### config.mk
export PLATFORM = asap7
export DESIGN_NAME = ps2_key_event_fifo
export DESIGN_NICKNAME = d
export VERILOG_FILES = /design/src/rtl/ps2_key_event_fifo.sv
export SDC_FILE = /design/constraint.sdc
export NUM_CORES = 1
export LEC_CHECK = 0
export ABC_AREA = 0
export BUFFER_PORTS_ARGS = -buffer_cell BUFx2_ASAP7_75t_R
export CAP_MARGIN = 25
export CORE_ASPECT_RATIO = 0.8
export CORE_MARGIN = 1
export CORE_UTILIZATION = 45
export CORNER = BC
export DETAILED_ROUTE_END_ITERATION = 12
export PLACE_DENSITY_LB_ADDON = 0.25
export SLEW_MARGIN = 20
export SYNTH_ARGS = -nofsm -noshare
export SYNTH_HDL_FRONTEND = slang
export SYNTH_SLANG_ARGS = --single-unit
### constraint.sdc
# times in ps, capacitances in fF
create_clock -name CLK -period 370 [get_ports CLK]
set_clock_uncertainty 15 [all_clocks]
set_input_delay 74 -clock CLK [delete_from_list [all_inputs] [get_ports CLK]]
set_output_delay 74 -clock CLK [all_outputs]
set_load 5 [all_outputs]
### src/rtl/ps2_key_event_fifo.sv
// PS/2 receiver + E0/F0 decoder + repeat filter feeding an event FIFO. Stop-bit fe at N -> ev_valid at N+2.
// Backpressure: events wait in the FIFO until ev_ready; a push into a full FIFO without a pop is dropped and flags overflow.

module ps2_key_event_fifo_buf #(
    parameter int W     = 10,
    parameter int DEPTH = 8
) (
    input  logic                     CLK,
    input  logic                     rst,
    input  logic                     push_vld_i,
    input  logic [W-1:0]             push_dat_i,
    input  logic                     pop_rdy_i,
    output logic                     pop_vld_o,
    output logic [W-1:0]             pop_dat_o,
    output logic [$clog2(DEPTH):0]   count_o,
    output logic                     full_o
);
    localparam int AW = $clog2(DEPTH);

    logic [W-1:0]  mem_q [DEPTH];
    logic [AW-1:0] wr_ptr_q, rd_ptr_q;
    logic [AW:0]   count_q;
    logic          wr_en, rd_en;

    assign full_o    = (count_q == (AW+1)'(DEPTH));
    assign pop_vld_o = (count_q != '0);
    assign rd_en     = pop_rdy_i & pop_vld_o;
    assign wr_en     = push_vld_i & (~full_o | rd_en);
    assign count_o   = count_q;
    // Gated so the data port reads zero while empty, including straight out of reset.
    assign pop_dat_o = pop_vld_o ? mem_q[rd_ptr_q] : '0;

    always_ff @(posedge CLK) begin
        if (wr_en) mem_q[wr_ptr_q] <= push_dat_i;
    end

    always_ff @(posedge CLK or negedge rst) begin
        if (!rst) begin
            wr_ptr_q <= '0;
            rd_ptr_q <= '0;
            count_q  <= '0;
        end else begin
            if (wr_en) wr_ptr_q <= wr_ptr_q + AW'(1);
            if (rd_en) rd_ptr_q <= rd_ptr_q + AW'(1);
            if (wr_en && !rd_en)      count_q <= count_q + (AW+1)'(1);
            else if (rd_en && !wr_en) count_q <= count_q - (AW+1)'(1);
        end
    end
endmodule

module ps2_key_event_fifo #(
    parameter int DEPTH         = 8,
    parameter int SYNC_STAGES   = 2,
    parameter int TIMEOUT_CYC   = 50000,
    parameter int FILTER_REPEAT = 1
) (
    input  logic                     CLK,
    input  logic                     rst,
    input  logic                     PS2_CLK,
    input  logic                     PS2_DAT,
    input  logic                     ev_ready,
    output logic                     ev_valid,
    output logic [9:0]               ev_data,
    output logic [$clog2(DEPTH):0]   ev_count,
    output logic                     overflow,
    output logic                     parity_err,
    output logic                     frame_err
);
    localparam int TW = $clog2(TIMEOUT_CYC + 1);

    typedef enum logic [1:0] {IDLE, DATA, PARITY, STOP} rx_state_t;

    logic [SYNC_STAGES-1:0] clk_sync_q, dat_sync_q;
    logic                   clk_prev_q, clk_s, dat_s, fe;

    rx_state_t state_q, state_d;
    logic [2:0]    bit_cnt_q, bit_cnt_d;
    logic [7:0]    shift_q, shift_d;
    logic          par_q, par_d;
    logic [TW-1:0] tmo_q, tmo_d;
    logic          byte_rdy_q, byte_rdy_d;
    logic          perr_q, perr_d, ferr_q, ferr_d;

    logic       ext_q, ext_d, rel_q, rel_d;
    logic       held_vld_q, held_vld_d;
    logic [8:0] held_key_q, held_key_d;
    logic       push_vld;
    logic       fifo_full, pop;
    logic       overflow_q;

    assign clk_s = clk_sync_q[SYNC_STAGES-1];
    assign dat_s = dat_sync_q[SYNC_STAGES-1];
    assign fe    = clk_prev_q & ~clk_s;

    // Synchronisers reset high (idle bus) so reset release never fakes a falling edge.
    always_ff @(posedge CLK or negedge rst) begin
        if (!rst) begin
            clk_sync_q <= '1;
            dat_sync_q <= '1;
            clk_prev_q <= 1'b1;
        end else begin
            clk_sync_q <= {clk_sync_q[SYNC_STAGES-2:0], PS2_CLK};
            dat_sync_q <= {dat_sync_q[SYNC_STAGES-2:0], PS2_DAT};
            clk_prev_q <= clk_s;
        end
    end

    always_ff @(posedge CLK or negedge rst) begin
        if (!rst) begin
            state_q    <= IDLE;
            bit_cnt_q  <= '0;
            shift_q    <= '0;
            par_q      <= 1'b0;
            tmo_q      <= '0;
            byte_rdy_q <= 1'b0;
            perr_q     <= 1'b0;
            ferr_q     <= 1'b0;
        end else begin
            state_q    <= state_d;
            bit_cnt_q  <= bit_cnt_d;
            shift_q    <= shift_d;
            par_q      <= par_d;
            tmo_q      <= tmo_d;
            byte_rdy_q <= byte_rdy_d;
            perr_q     <= perr_d;
            ferr_q     <= ferr_d;
        end
    end

    always_comb begin
        state_d    = state_q;
        bit_cnt_d  = bit_cnt_q;
        shift_d    = shift_q;
        par_d      = par_q;
        tmo_d      = '0;
        byte_rdy_d = 1'b0;
        perr_d     = 1'b0;
        ferr_d     = 1'b0;
        if (state_q != IDLE && !fe) tmo_d = tmo_q + TW'(1);
        case (state_q)
            IDLE: if (fe && !dat_s) begin
                state_d   = DATA;
                bit_cnt_d = '0;
            end
            DATA: if (fe) begin
                shift_d   = {dat_s, shift_q[7:1]};
                bit_cnt_d = bit_cnt_q + 3'd1;
                if (bit_cnt_q == 3'd7) state_d = PARITY;
            end
            PARITY: if (fe) begin
                par_d   = dat_s;
                state_d = STOP;
            end
            STOP: if (fe) begin
                state_d = IDLE;
                if (!dat_s)                     ferr_d     = 1'b1;
                else if (!(^{shift_q, par_q}))  perr_d     = 1'b1;
                else                            byte_rdy_d = 1'b1;
            end
            default: state_d = IDLE;
        endcase
        if (state_q != IDLE && !fe && tmo_q == TW'(TIMEOUT_CYC - 1)) begin
            state_d = IDLE;
            ferr_d  = 1'b1;
        end
    end

    // Decoder and typematic filter; held tracks the last pushed make as {ext, code}.
    always_comb begin
        ext_d      = ext_q;
        rel_d      = rel_q;
        held_vld_d = held_vld_q;
        held_key_d = held_key_q;
        push_vld   = 1'b0;
        if (perr_q || ferr_q) begin
            ext_d = 1'b0;
            rel_d = 1'b0;
        end else if (byte_rdy_q) begin
            ext_d = 1'b0;
            rel_d = 1'b0;
            if (shift_q == 8'hE0) begin
                ext_d = 1'b1;
                rel_d = rel_q;
            end else if (shift_q == 8'hF0) begin
                ext_d = ext_q;
                rel_d = 1'b1;
            end else if (shift_q != 8'h00 && shift_q != 8'hFF) begin
                if (rel_q) begin
                    push_vld = 1'b1;
                    if (held_vld_q && held_key_q == {ext_q, shift_q}) held_vld_d = 1'b0;
                end else if (!(FILTER_REPEAT != 0 && held_vld_q && held_key_q == {ext_q, shift_q})) begin
                    push_vld   = 1'b1;
                    held_vld_d = 1'b1;
                    held_key_d = {ext_q, shift_q};
                end
            end
        end
    end

    always_ff @(posedge CLK or negedge rst) begin
        if (!rst) begin
            ext_q      <= 1'b0;
            rel_q      <= 1'b0;
            held_vld_q <= 1'b0;
            held_key_q <= '0;
            overflow_q <= 1'b0;
        end else begin
            ext_q      <= ext_d;
            rel_q      <= rel_d;
            held_vld_q <= held_vld_d;
            held_key_q <= held_key_d;
            if (push_vld && fifo_full && !pop) overflow_q <= 1'b1;
        end
    end

    assign pop = ev_valid & ev_ready;

    ps2_key_event_fifo_buf #(.W(10), .DEPTH(DEPTH)) u_buf (
        .CLK        (CLK),
        .rst        (rst),
        .push_vld_i (push_vld),
        .push_dat_i ({ext_q, rel_q, shift_q}),
        .pop_rdy_i  (ev_ready),
        .pop_vld_o  (ev_valid),
        .pop_dat_o  (ev_data),
        .count_o    (ev_count),
        .full_o     (fifo_full)
    );

    assign overflow   = overflow_q;
    assign parity_err = perr_q;
    assign frame_err  = ferr_q;
endmodule

### asap7_excerpts/config.mk
# Some lines of asap7/config.mk
# A value set with ?= is a default, which the design's own settings replace.
export DONT_USE_CELLS          = *x1p*_ASAP7* *xp*_ASAP7*
export DONT_USE_CELLS          += SDF* ICG*
export MIN_ROUTING_LAYER       ?= M2
export MIN_CLK_ROUTING_LAYER   ?= M4
export MAX_ROUTING_LAYER       ?= M7
### asap7_excerpts/tech.lef
# Some lines of asap7/lef/asap7_tech_1x_201209.lef
LAYER M1
  TYPE ROUTING ;
  DIRECTION VERTICAL ;
  PITCH 0.036 ;
  WIDTH 0.018 ;
END M1
LAYER M2
  TYPE ROUTING ;
  DIRECTION HORIZONTAL ;
  WIDTH 0.018 ;
  PITCH 0.045 0.036 ;
END M2
LAYER M3
  TYPE ROUTING ;
  DIRECTION VERTICAL ;
  PITCH 0.036 ;
  WIDTH 0.018 ;
END M3
LAYER M4
  TYPE ROUTING ;
  DIRECTION HORIZONTAL ;
  PITCH 0.048 ;
  WIDTH 0.024 ;
END M4
LAYER M5
  TYPE ROUTING ;
  DIRECTION VERTICAL ;
  PITCH 0.048 ;
  WIDTH 0.024 ;
END M5
LAYER M6
  TYPE ROUTING ;
  DIRECTION HORIZONTAL ;
  PITCH 0.064 ;
  WIDTH 0.032 ;
END M6
LAYER M7
  TYPE ROUTING ;
  DIRECTION VERTICAL ;
  PITCH 0.064 ;
  WIDTH 0.032 ;
  TYPE ROUTING ;
  DIRECTION VERTICAL ;
END M7
# Some lines of asap7/lef/asap7sc7p5t_28_R_1x_220121a.lef
SITE asap7sc7p5t
  CLASS CORE ;
  SIZE 0.054 BY 0.270 ;
END asap7sc7p5t
### asap7_excerpts/setRC.tcl
# Some lines of asap7/setRC.tcl
# kohm/um and fF/um, for estimates until the routed wires are extracted.
set_layer_rc -layer M2 -resistance 4.62311E-02 -capacitance 1.84542E-01
set_layer_rc -layer M3 -resistance 3.63251E-02 -capacitance 1.53955E-01
set_layer_rc -layer M4 -resistance 2.03083E-02 -capacitance 1.89434E-01
set_layer_rc -layer M5 -resistance 1.93005E-02 -capacitance 1.71593E-01
set_layer_rc -layer M6 -resistance 1.18619E-02 -capacitance 1.76146E-01
set_layer_rc -layer M7 -resistance 1.25311E-02 -capacitance 1.47030E-01
set_wire_rc -signal -resistance 3.23151E-02 -capacitance 1.73323E-01
set_wire_rc -clock -resistance 5.13971E-02 -capacitance 1.44549E-01
### asap7_excerpts/cells.lib
/* Excerpt of the cell library that the flow read, with its values unchanged. Cells: for some kinds
   of gate, the type with the most instances after synthesis. It also covers part of the worst setup
   path after synthesis. Delay tables are given for some arcs of that path. The other tables are
   samples, cut to their first index points. All files have the units and conditions of the first.
   Everything else is left out. */
/* asap7/lib/NLDM/asap7sc7p5t_AO_RVT_FF_nldm_211120.lib.gz */
library (asap7sc7p5t_AO_RVT_FF_nldm_211120) {
  delay_model : table_lookup;
  capacitive_load_unit (1,ff);
  leakage_power_unit : "1pW";
  time_unit : "1ps";
  voltage_unit : "1V";
  nom_temperature : 0;
  nom_voltage : 0.77;
  operating_conditions (PVT_0P77V_0C) {
    process : 1;
    temperature : 0;
    voltage : 0.77;
  }
  cell (AOI21x1_ASAP7_75t_R) {
    area : 0.11664;
    leakage_power () {
      value : 80.7926;
    }
    pin (Y) {
      direction : output;
      function : "(!A1 * !B) + (!A2 * !B)";
      max_capacitance : 23.04;
    }
    pin (A1) {
      direction : input;
      capacitance : 1.23979;
      rise_capacitance : 1.22328;
      fall_capacitance : 1.23979;
    }
    pin (A2) {
      direction : input;
      capacitance : 1.08977;
      rise_capacitance : 1.08884;
      fall_capacitance : 1.08977;
    }
    pin (B) {
      direction : input;
      capacitance : 1.24162;
      rise_capacitance : 1.24162;
      fall_capacitance : 1.23913;
    }
  }
}
/* asap7/lib/NLDM/asap7sc7p5t_INVBUF_RVT_FF_nldm_220122.lib.gz */
library (asap7sc7p5t_INVBUF_RVT_FF_nldm_211120) {
  cell (INVx1_ASAP7_75t_R) {
    area : 0.04374;
    leakage_power () {
      value : 32.6162;
    }
    pin (Y) {
      direction : output;
      function : "!A";
      max_capacitance : 46.08;
    }
    pin (A) {
      direction : input;
      capacitance : 0.683716;
      rise_capacitance : 0.683678;
      fall_capacitance : 0.683716;
    }
  }
}
/* asap7/lib/NLDM/asap7sc7p5t_SIMPLE_RVT_FF_nldm_211120.lib.gz */
library (asap7sc7p5t_SIMPLE_RVT_FF_nldm_250407) {
  lu_table_template (delay_template_7x7) {
    variable_1 : input_net_transition;
    variable_2 : total_output_net_capacitance;
  }
  power_lut_template (power_template_7x7) {
    variable_1 : input_transition_time;
    variable_2 : total_output_net_capacitance;
  }
  cell (AND2x2_ASAP7_75t_R) {
    area : 0.08748;
    cell_leakage_power : 91.3895;
    leakage_power () {
      value : 91.3895;
    }
    pin (Y) {
      direction : output;
      function : "(A * B)";
      max_capacitance : 92.16;
    }
    pin (A) {
      direction : input;
      capacitance : 0.565527;
      rise_capacitance : 0.565527;
      fall_capacitance : 0.554236;
    }
    pin (B) {
      direction : input;
      capacitance : 0.577011;
      rise_capacitance : 0.576139;
      fall_capacitance : 0.577011;
    }
  }
  cell (AND2x4_ASAP7_75t_R) {
    area : 0.1458;
    pin (Y) {
      direction : output;
      function : "(A * B)";
      max_capacitance : 184.32;
      timing () {
        related_pin : "B";
        timing_sense : positive_unate;
        timing_type : combinational;
        cell_rise (delay_template_7x7) {
          index_1 ("5, 10, 20, 40, 80, 160, 320");
          index_2 ("2.88, 5.76, 11.52, 23.04, 46.08, 92.16, 184.32");
          values ( \
            "14.0492, 16.5452, 20.8609, 28.7808, 44.1583, 74.7182, 135.736", \
            "15.5063, 17.9984, 22.314, 30.2444, 45.6274, 76.1916, 137.231", \
            "18.0845, 20.5913, 24.9055, 32.8447, 48.2361, 78.8027, 139.829", \
            "21.4356, 23.9774, 28.3677, 36.4382, 51.8432, 82.4045, 143.436", \
            "25.8018, 28.368, 32.7724, 40.7737, 56.2754, 86.9663, 148", \
            "31.0228, 33.8, 38.2879, 46.2863, 61.7711, 92.3017, 153.415", \
            "36.722, 39.8837, 44.7788, 52.8986, 68.2832, 98.8478, 159.849" \
          );
        }
      }
    }
    pin (A) {
      direction : input;
      capacitance : 1.12829;
      rise_capacitance : 1.12829;
      fall_capacitance : 1.10568;
    }
    pin (B) {
      direction : input;
      capacitance : 1.0873;
      rise_capacitance : 1.08537;
      fall_capacitance : 1.0873;
    }
  }
  cell (NAND2x1_ASAP7_75t_R) {
    area : 0.08748;
    cell_leakage_power : 73.0228;
    leakage_power () {
      value : 73.0228;
    }
    pin (Y) {
      direction : output;
      function : "(!A) + (!B)";
      max_capacitance : 46.08;
      internal_power () {
        related_pin : "B";
        rise_power (power_template_7x7) {
          index_1 ("5, 10");
          index_2 ("0.72, 1.44, 2.88");
          values ( \
            "0.258992, 0.283162, 0.305277", \
            "0.236216, 0.257186, 0.281577" \
          );
        }
      }
    }
    pin (A) {
      direction : input;
      capacitance : 1.07898;
      rise_capacitance : 1.07898;
      fall_capacitance : 1.04531;
    }
    pin (B) {
      direction : input;
      capacitance : 1.08055;
      rise_capacitance : 1.07894;
      fall_capacitance : 1.08055;
    }
  }
  cell (OR4x2_ASAP7_75t_R) {
    area : 0.11664;
    pin (Y) {
      direction : output;
      function : "(A) + (B) + (C) + (D)";
      max_capacitance : 92.16;
      timing () {
        related_pin : "D";
        timing_sense : positive_unate;
        timing_type : combinational;
        cell_fall (delay_template_7x7) {
          index_1 ("5, 10, 20, 40, 80, 160, 320");
          index_2 ("1.44, 2.88, 5.76, 11.52, 23.04, 46.08, 92.16");
          values ( \
            "31.6042, 34.883, 40.1276, 48.715, 63.5289, 91.0191, 144.699", \
            "32.4115, 35.6892, 40.9294, 49.5161, 64.3388, 91.8198, 145.517", \
            "33.878, 37.1541, 42.398, 50.9912, 65.8296, 93.2851, 147.001", \
            "36.5125, 39.7872, 45.0362, 53.6431, 68.4778, 95.9595, 149.639", \
            "40.348, 43.728, 49.1391, 57.9138, 72.9152, 100.441, 154.157", \
            "46.912, 50.4229, 55.989, 64.9699, 80.2001, 108.002, 161.838", \
            "59.0881, 62.8772, 68.7907, 78.2543, 93.878, 121.819, 175.719" \
          );
        }
      }
    }
    pin (A) {
      direction : input;
      capacitance : 0.656953;
      rise_capacitance : 0.656953;
      fall_capacitance : 0.655805;
    }
    pin (B) {
      direction : input;
      capacitance : 0.61397;
      rise_capacitance : 0.602273;
      fall_capacitance : 0.61397;
    }
    pin (C) {
      direction : input;
      capacitance : 0.611683;
      rise_capacitance : 0.599487;
      fall_capacitance : 0.611683;
    }
    pin (D) {
      direction : input;
      capacitance : 0.629715;
      rise_capacitance : 0.616013;
      fall_capacitance : 0.629715;
    }
  }
}
/* asap7/lib/NLDM/asap7sc7p5t_SEQ_RVT_FF_nldm_220123.lib */
library (asap7sc7p5t_SEQ_RVT_FF_nldm_220123) {
  lu_table_template (delay_template_7x7) {
    variable_1 : input_net_transition;
    variable_2 : total_output_net_capacitance;
  }
  power_lut_template (passive_power_template_7x1) {
    variable_1 : input_transition_time;
  }
  cell (DFFASRHQNx1_ASAP7_75t_R) {
    area : 0.37908;
    pin (QN) {
      direction : output;
      function : "IQN";
      max_capacitance : 46.08;
      timing () {
        related_pin : "CLK";
        timing_sense : non_unate;
        timing_type : rising_edge;
        cell_fall (delay_template_7x7) {
          index_1 ("5, 10, 20, 40, 80, 160, 320");
          index_2 ("0.72, 1.44, 2.88, 5.76, 11.52, 23.04, 46.08");
          values ( \
            "36.5224, 40.4407, 46.7566, 56.3899, 71.9257, 99.6584, 153.253", \
            "38.0546, 41.9779, 48.2945, 57.9249, 73.4601, 101.169, 154.744", \
            "40.8568, 44.7739, 51.0991, 60.73, 76.2625, 103.966, 157.508", \
            "45.0069, 48.9207, 55.2367, 64.8754, 80.4174, 108.155, 161.747", \
            "50.5199, 54.4289, 60.7485, 70.3828, 85.9414, 113.695, 167.257", \
            "57.7569, 61.6462, 67.9493, 77.5765, 93.1119, 120.851, 174.49", \
            "66.8251, 70.6945, 76.9778, 86.5942, 102.135, 129.85, 183.41" \
          );
        }
      }
    }
    pin (CLK) {
      direction : input;
      capacitance : 0.503152;
      rise_capacitance : 0.503152;
      fall_capacitance : 0.502958;
    }
    pin (D) {
      direction : input;
      capacitance : 0.623429;
      rise_capacitance : 0.623429;
      fall_capacitance : 0.620511;
    }
    pin (RESETN) {
      direction : input;
      capacitance : 0.802909;
      rise_capacitance : 0.802909;
      fall_capacitance : 0.800303;
    }
    pin (SETN) {
      direction : input;
      capacitance : 1.16446;
      rise_capacitance : 1.16211;
      fall_capacitance : 1.16446;
    }
    ff (IQN,IQNN) {
      clear : "!SETN";
      clocked_on : "CLK";
      next_state : "!D";
      preset : "!RESETN";
    }
  }
  cell (DFFHQNx1_ASAP7_75t_R) {
    area : 0.2916;
    leakage_power () {
      value : 150.698;
    }
    pin (QN) {
      direction : output;
      function : "IQN";
      max_capacitance : 46.08;
    }
    pin (CLK) {
      direction : input;
      capacitance : 0.52201;
      rise_capacitance : 0.517449;
      fall_capacitance : 0.52201;
      internal_power () {
        when : "(!D * !QN)";
        fall_power (passive_power_template_7x1) {
          index_1 ("5, 10");
          values ( \
            "0.729938, 0.724046" \
          );
        }
      }
    }
    pin (D) {
      direction : input;
      capacitance : 0.62135;
      rise_capacitance : 0.62135;
      fall_capacitance : 0.619256;
    }
    ff (IQN,IQNN) {
      clocked_on : "CLK";
      next_state : "!D";
    }
  }
}
Cells and area after synthesis, for the excerpt's cell types
- instances and area (cell ; number ; area (um^2)):
    NAND2x1 ; 106 ; 9.273
    DFFHQNx1 ; 80 ; 23.328
    INVx1 ; 72 ; 3.149
    AND2x2 ; 67 ; 5.861
    DFFASRHQNx1 ; 61 ; 23.124
    AOI21x1 ; 59 ; 6.882
    OR4x2 ; 4 ; 0.467
    AND2x4 ; 1 ; 0.146
    types not in the excerpt (28) ; 297 ; 30.370
    total ; 747 ; 102.599

Slew, load and delay along the worst setup path after synthesis
No wires, ideal clock.
- path kind: flip-flop to flip-flop
- launch clock arrival: 0.0 ps
- arc by arc (cell ; arc ; edge in and out ; slew at the input (ps) ; load (fF) ; arc delay (ps)):
    DFFASRHQNx1 ; CLK -> QN ; rise -> fall ; 0.0 ; 3.98 ; 48.9
    OR4x2 ; D -> Y ; fall -> fall ; 32.1 ; 4.21 ; 41.2
    OR4x2 ; D -> Y ; fall -> fall ; 19.5 ; 3.53 ; 38.3
    OR4x2 ; D -> Y ; fall -> fall ; 17.7 ; 3.53 ; 38.0
    OR4x2 ; D -> Y ; fall -> fall ; 17.7 ; 2.90 ; 36.9
    OR3x2 ; C -> Y ; fall -> fall ; 16.1 ; 2.30 ; 28.1
    XNOR2x1 ; B -> Y ; fall -> rise ; 12.6 ; 1.09 ; 10.2
    AND2x4 ; B -> Y ; rise -> rise ; 14.7 ; 0.62 ; 14.8
- arrival: 256.2 ps
- required time: 340.4 ps
- setup slack: 84.2 ps

==> out/qor.tcl <==
set qor(run_status) {complete, no violations}
set qor(routed_wire_length_per_instance_um) 2.12
set qor(post_drt_via_cell_ratio) 7.24
set qor(crit_required_ps) 281
set qor(post-route-drc-count) 0
set qor(clk_latency_ps) 63
set qor(synth-seq-area-share_pct) 45.3
set qor(timing.final.max_slew_violations) 0
set qor(global_route_wire_length_before_repair_um) 3110
set qor(dpl_cell_area_um2) 108
set qor(placedCellCount) 893
set qor(fin_crit_ps) 353
set qor(io_buffer_count) 22
set qor(cp-end-kind) {output pin}
set qor(report.power.total_w) 0.00232
set qor(num_io_pins) 23
set qor(core_area_um2) 223
set qor(detailroute.via_count) 6716
set qor(tritoncts) {done}
set qor(num-nets-final) 821
set qor(starting_density_of_the_core_pct) 46.0
set qor(post-cts-setup-buffer-count) 0
set qor(finalWirelength_um) 1960
set qor(synthesis.area_per_instance_um2) 0.137
set qor(synth_simple_gate_area_share_pct) 25.6
set qor(maxClockFrequency_mhz) 2830
set qor(detail_route.iter0.violations) 206
set qor(fin_util_pct) 50.6
set qor(report.final.setup_viol) 0
set qor(worst-r2r-setup-slack_ps) 58
set qor(clock_sink_count) 141
set qor(groute.usage.overall_pct) 8.30
set qor(n_antenna_cell) 0
set qor(synth_compound_gate_area_share_pct) 18.4
set qor(die_area_um2) 293
set qor(slew-limit-headroom_pct) 37.8
set qor(dpl.hpwl_um) 1390
set qor(fraction_of_the_mapped_netlist_area_in_adder_cells_pct) 0
set qor(clk_pin_slew_worst_paths_ps) 14
set qor(synth_async_sr_flop_share_pct) 43.3
set qor(synth_cell_types) 36
set qor(synth.yosys.warnings) 1
set qor(antenna_violating_nets_post_route) 0
set qor(syn_inst) 747
set qor(finalCritPeriodShare_pct) 95.4
set qor(cts.htree.levels) 4
set qor(synth_ff_type) {DFFHQNx1_ASAP7_75t_R}
set qor(power.ir.vdd_worst_mv) 5.15
set qor(drive_above_1_share_pct) 32.4
set qor(ctsHoldBuffers) 2
set qor(min_path_type) {in -> reg}
set qor(fin_setup_tns_ps) 0
set qor(post_cts_resize_count) 0
set qor(die_h_um) 15.5
set qor(std_cell_rows) 49
set qor(power.static_leakage_nw) 70.9
set qor(synth_comb_area_leader) {simple AND/OR/NAND/NOR gates}
set qor(synth-seq-cells) 141
set qor(clock_path_buffers) 2
set qor(worstMarginPinSlew_ps) 199
set qor(grt_start_max_net_pins) 52
set qor(first_global_vias) 6128
set qor(cp.arrival_ps) 264
set qor(power.density_cell_area_nw_per_um2) 20500
set qor(drv.max_cap_violation_count) 0
set qor(timing.final.hold_violations) 0
set qor(dr.pass1.iters) 4
set qor(grt.overflow.total) 0
set qor(grt_setup_unrepaired) {false}
set qor(synth_area_um2) 103
set qor(die_width_um) 18.9
set qor(critPathLaunchType) {flip-flop}
set qor(critPathMaxFanout) 31
set qor(layout.cells.non_filler) 927
set qor(synth-xor-area-share_pct) 3.77
set qor(cts_root_buf) {BUFx4_ASAP7_75t_R}
set qor(area_delta_synth_final_pct) 10.0
set qor(postLayoutCellArea_um2) 113
set qor(gpl_wtd_cong) 0.575
set qor(cts-buffers-inserted) 17
set qor(timing.setup.critical_path_class) {reg -> out}
worst paths after layout:
path / cells past startpoint / to / start
setup / recovery: 6 / ev_data[3] / u_buf.rd_ptr_q[0]$_DFFE_PN0P_
hold / removal: 2 / dat_sync_q[0]$_DFF_PN1_ / PS2_DAT
setup reg to reg: 7 / u_buf.mem_q[6][7]$_DFFE_PP_ / shift_q[3]$_DFFE_PN0P_
hold reg to reg: 1 / clk_sync_q[1]$_DFF_PN1_ / clk_sync_q[0]$_DFF_PN1_
max in group asynchronous: 2 / u_buf.wr_ptr_q[1]$_DFFE_PN0P_ / rst
min in group asynchronous: 1 / bit_cnt_q[2]$_DFFE_PN0P_ / rst
routing by layer:
layer	up-vias	global-route usage (%)	wire length (um)
M7	-	0	0
M6	0	0	0
M5	0	1.92	33
M4	40	2.05	173
M3	341	15.7	928
M2	3783	20.9	826
M1	2552	-	-
placed cells by master (no fill, tap or decap), drive strengths merged, types with 2 or more instances in the layout:
cell type and instances:
AND2 68, AND3 36, AND4 15, AO21 10, AOI21 59, AOI22 2
BUF 63, DFFASRHQN 61, DFFHQN 80, INV 84, NAND2 106, NAND3 2
NOR2 6, NOR3 3, OA21 48, OA211 40, OAI21 5, OAI22 2
OR2 5, OR3 34, OR4 9, OR5 2, TIEHI 61, XNOR2 22
XOR2 2
worst max-delay path, cell delays in order, from the launching register on:
cell and delay, ps:
DFFASRHQNx1_ASAP7_75t_R 65, BUFx6f_ASAP7_75t_R 28, NAND2x1_ASAP7_75t_R 10, OA211x2_ASAP7_75t_R 29
OR3x1_ASAP7_75t_R 23, AND3x1_ASAP7_75t_R 14, BUFx2_ASAP7_75t_R 20
cell usage after synthesis (21+ instances only):
master,count,area [um2]
XNOR2x2_ASAP7_75t_R,21,3.37
INVx1_ASAP7_75t_R,72,3.15
OA21x2_ASAP7_75t_R,48,4.90
AND3x1_ASAP7_75t_R,36,3.15
DFFASRHQNx1_ASAP7_75t_R,61,23.1
OA211x2_ASAP7_75t_R,40,4.67
AND2x2_ASAP7_75t_R,67,5.86
DFFHQNx1_ASAP7_75t_R,80,23.3
AOI21x1_ASAP7_75t_R,59,6.88
OR3x1_ASAP7_75t_R,29,2.54
BUFx2_ASAP7_75t_R,52,3.79
NAND2x1_ASAP7_75t_R,106,9.27
registers in the layout, summed over array words and instances, names as in the netlist, 3 cells and up:
register / cells
u_buf.count_o: 4
u_buf.wr_ptr_q: 3
u_buf.rd_ptr_q: 3
tmo_q: 16
shift_q: 8
held_key_q: 9
u_buf.mem_q: 80
bit_cnt_q: 3
per-stage QoR:
stage                     worst slack, ps  hold WS, ps
final                                16.9         6.04
after global routing                 9.17         2.74
after CTS                            18.1         1.43
after detailed placement             67.8         16.7
after global placement               71.1         15.9
after floorplan                      84.2         15.8
cell type report:
class	instances	area (um2)
clock inverter	12	1.04
fill	1097	110
sequential	141	46.5
timing repair buffer	43	3.53
tie	61	2.67
inverter	72	3.15
tap	98	2.86
multi-input combinational	480	49.1
clock buffer	20	4.11
power by group:
group          leakage [nW]  total, W  switching, W  internal, W
combinational          48.3  0.000981      0.000509     0.000473
clock                  4.70  0.000583      0.000251     0.000332
sequential             17.9  0.000755      0.000112     0.000642
total                  70.9   0.00232      0.000872      0.00145
cells by family (layout without fill, tap and decap cells):
logic type	count (synthesis)	in the layout
xor gates and xnor gates	24	24
other	1	61
DFF	141	141
buffers and inverters	125	147
AOI/OAI and AO/OA	169	169
and+or+nand+nor	287	287
Note: power is estimated with default switching activity, not from simulation.
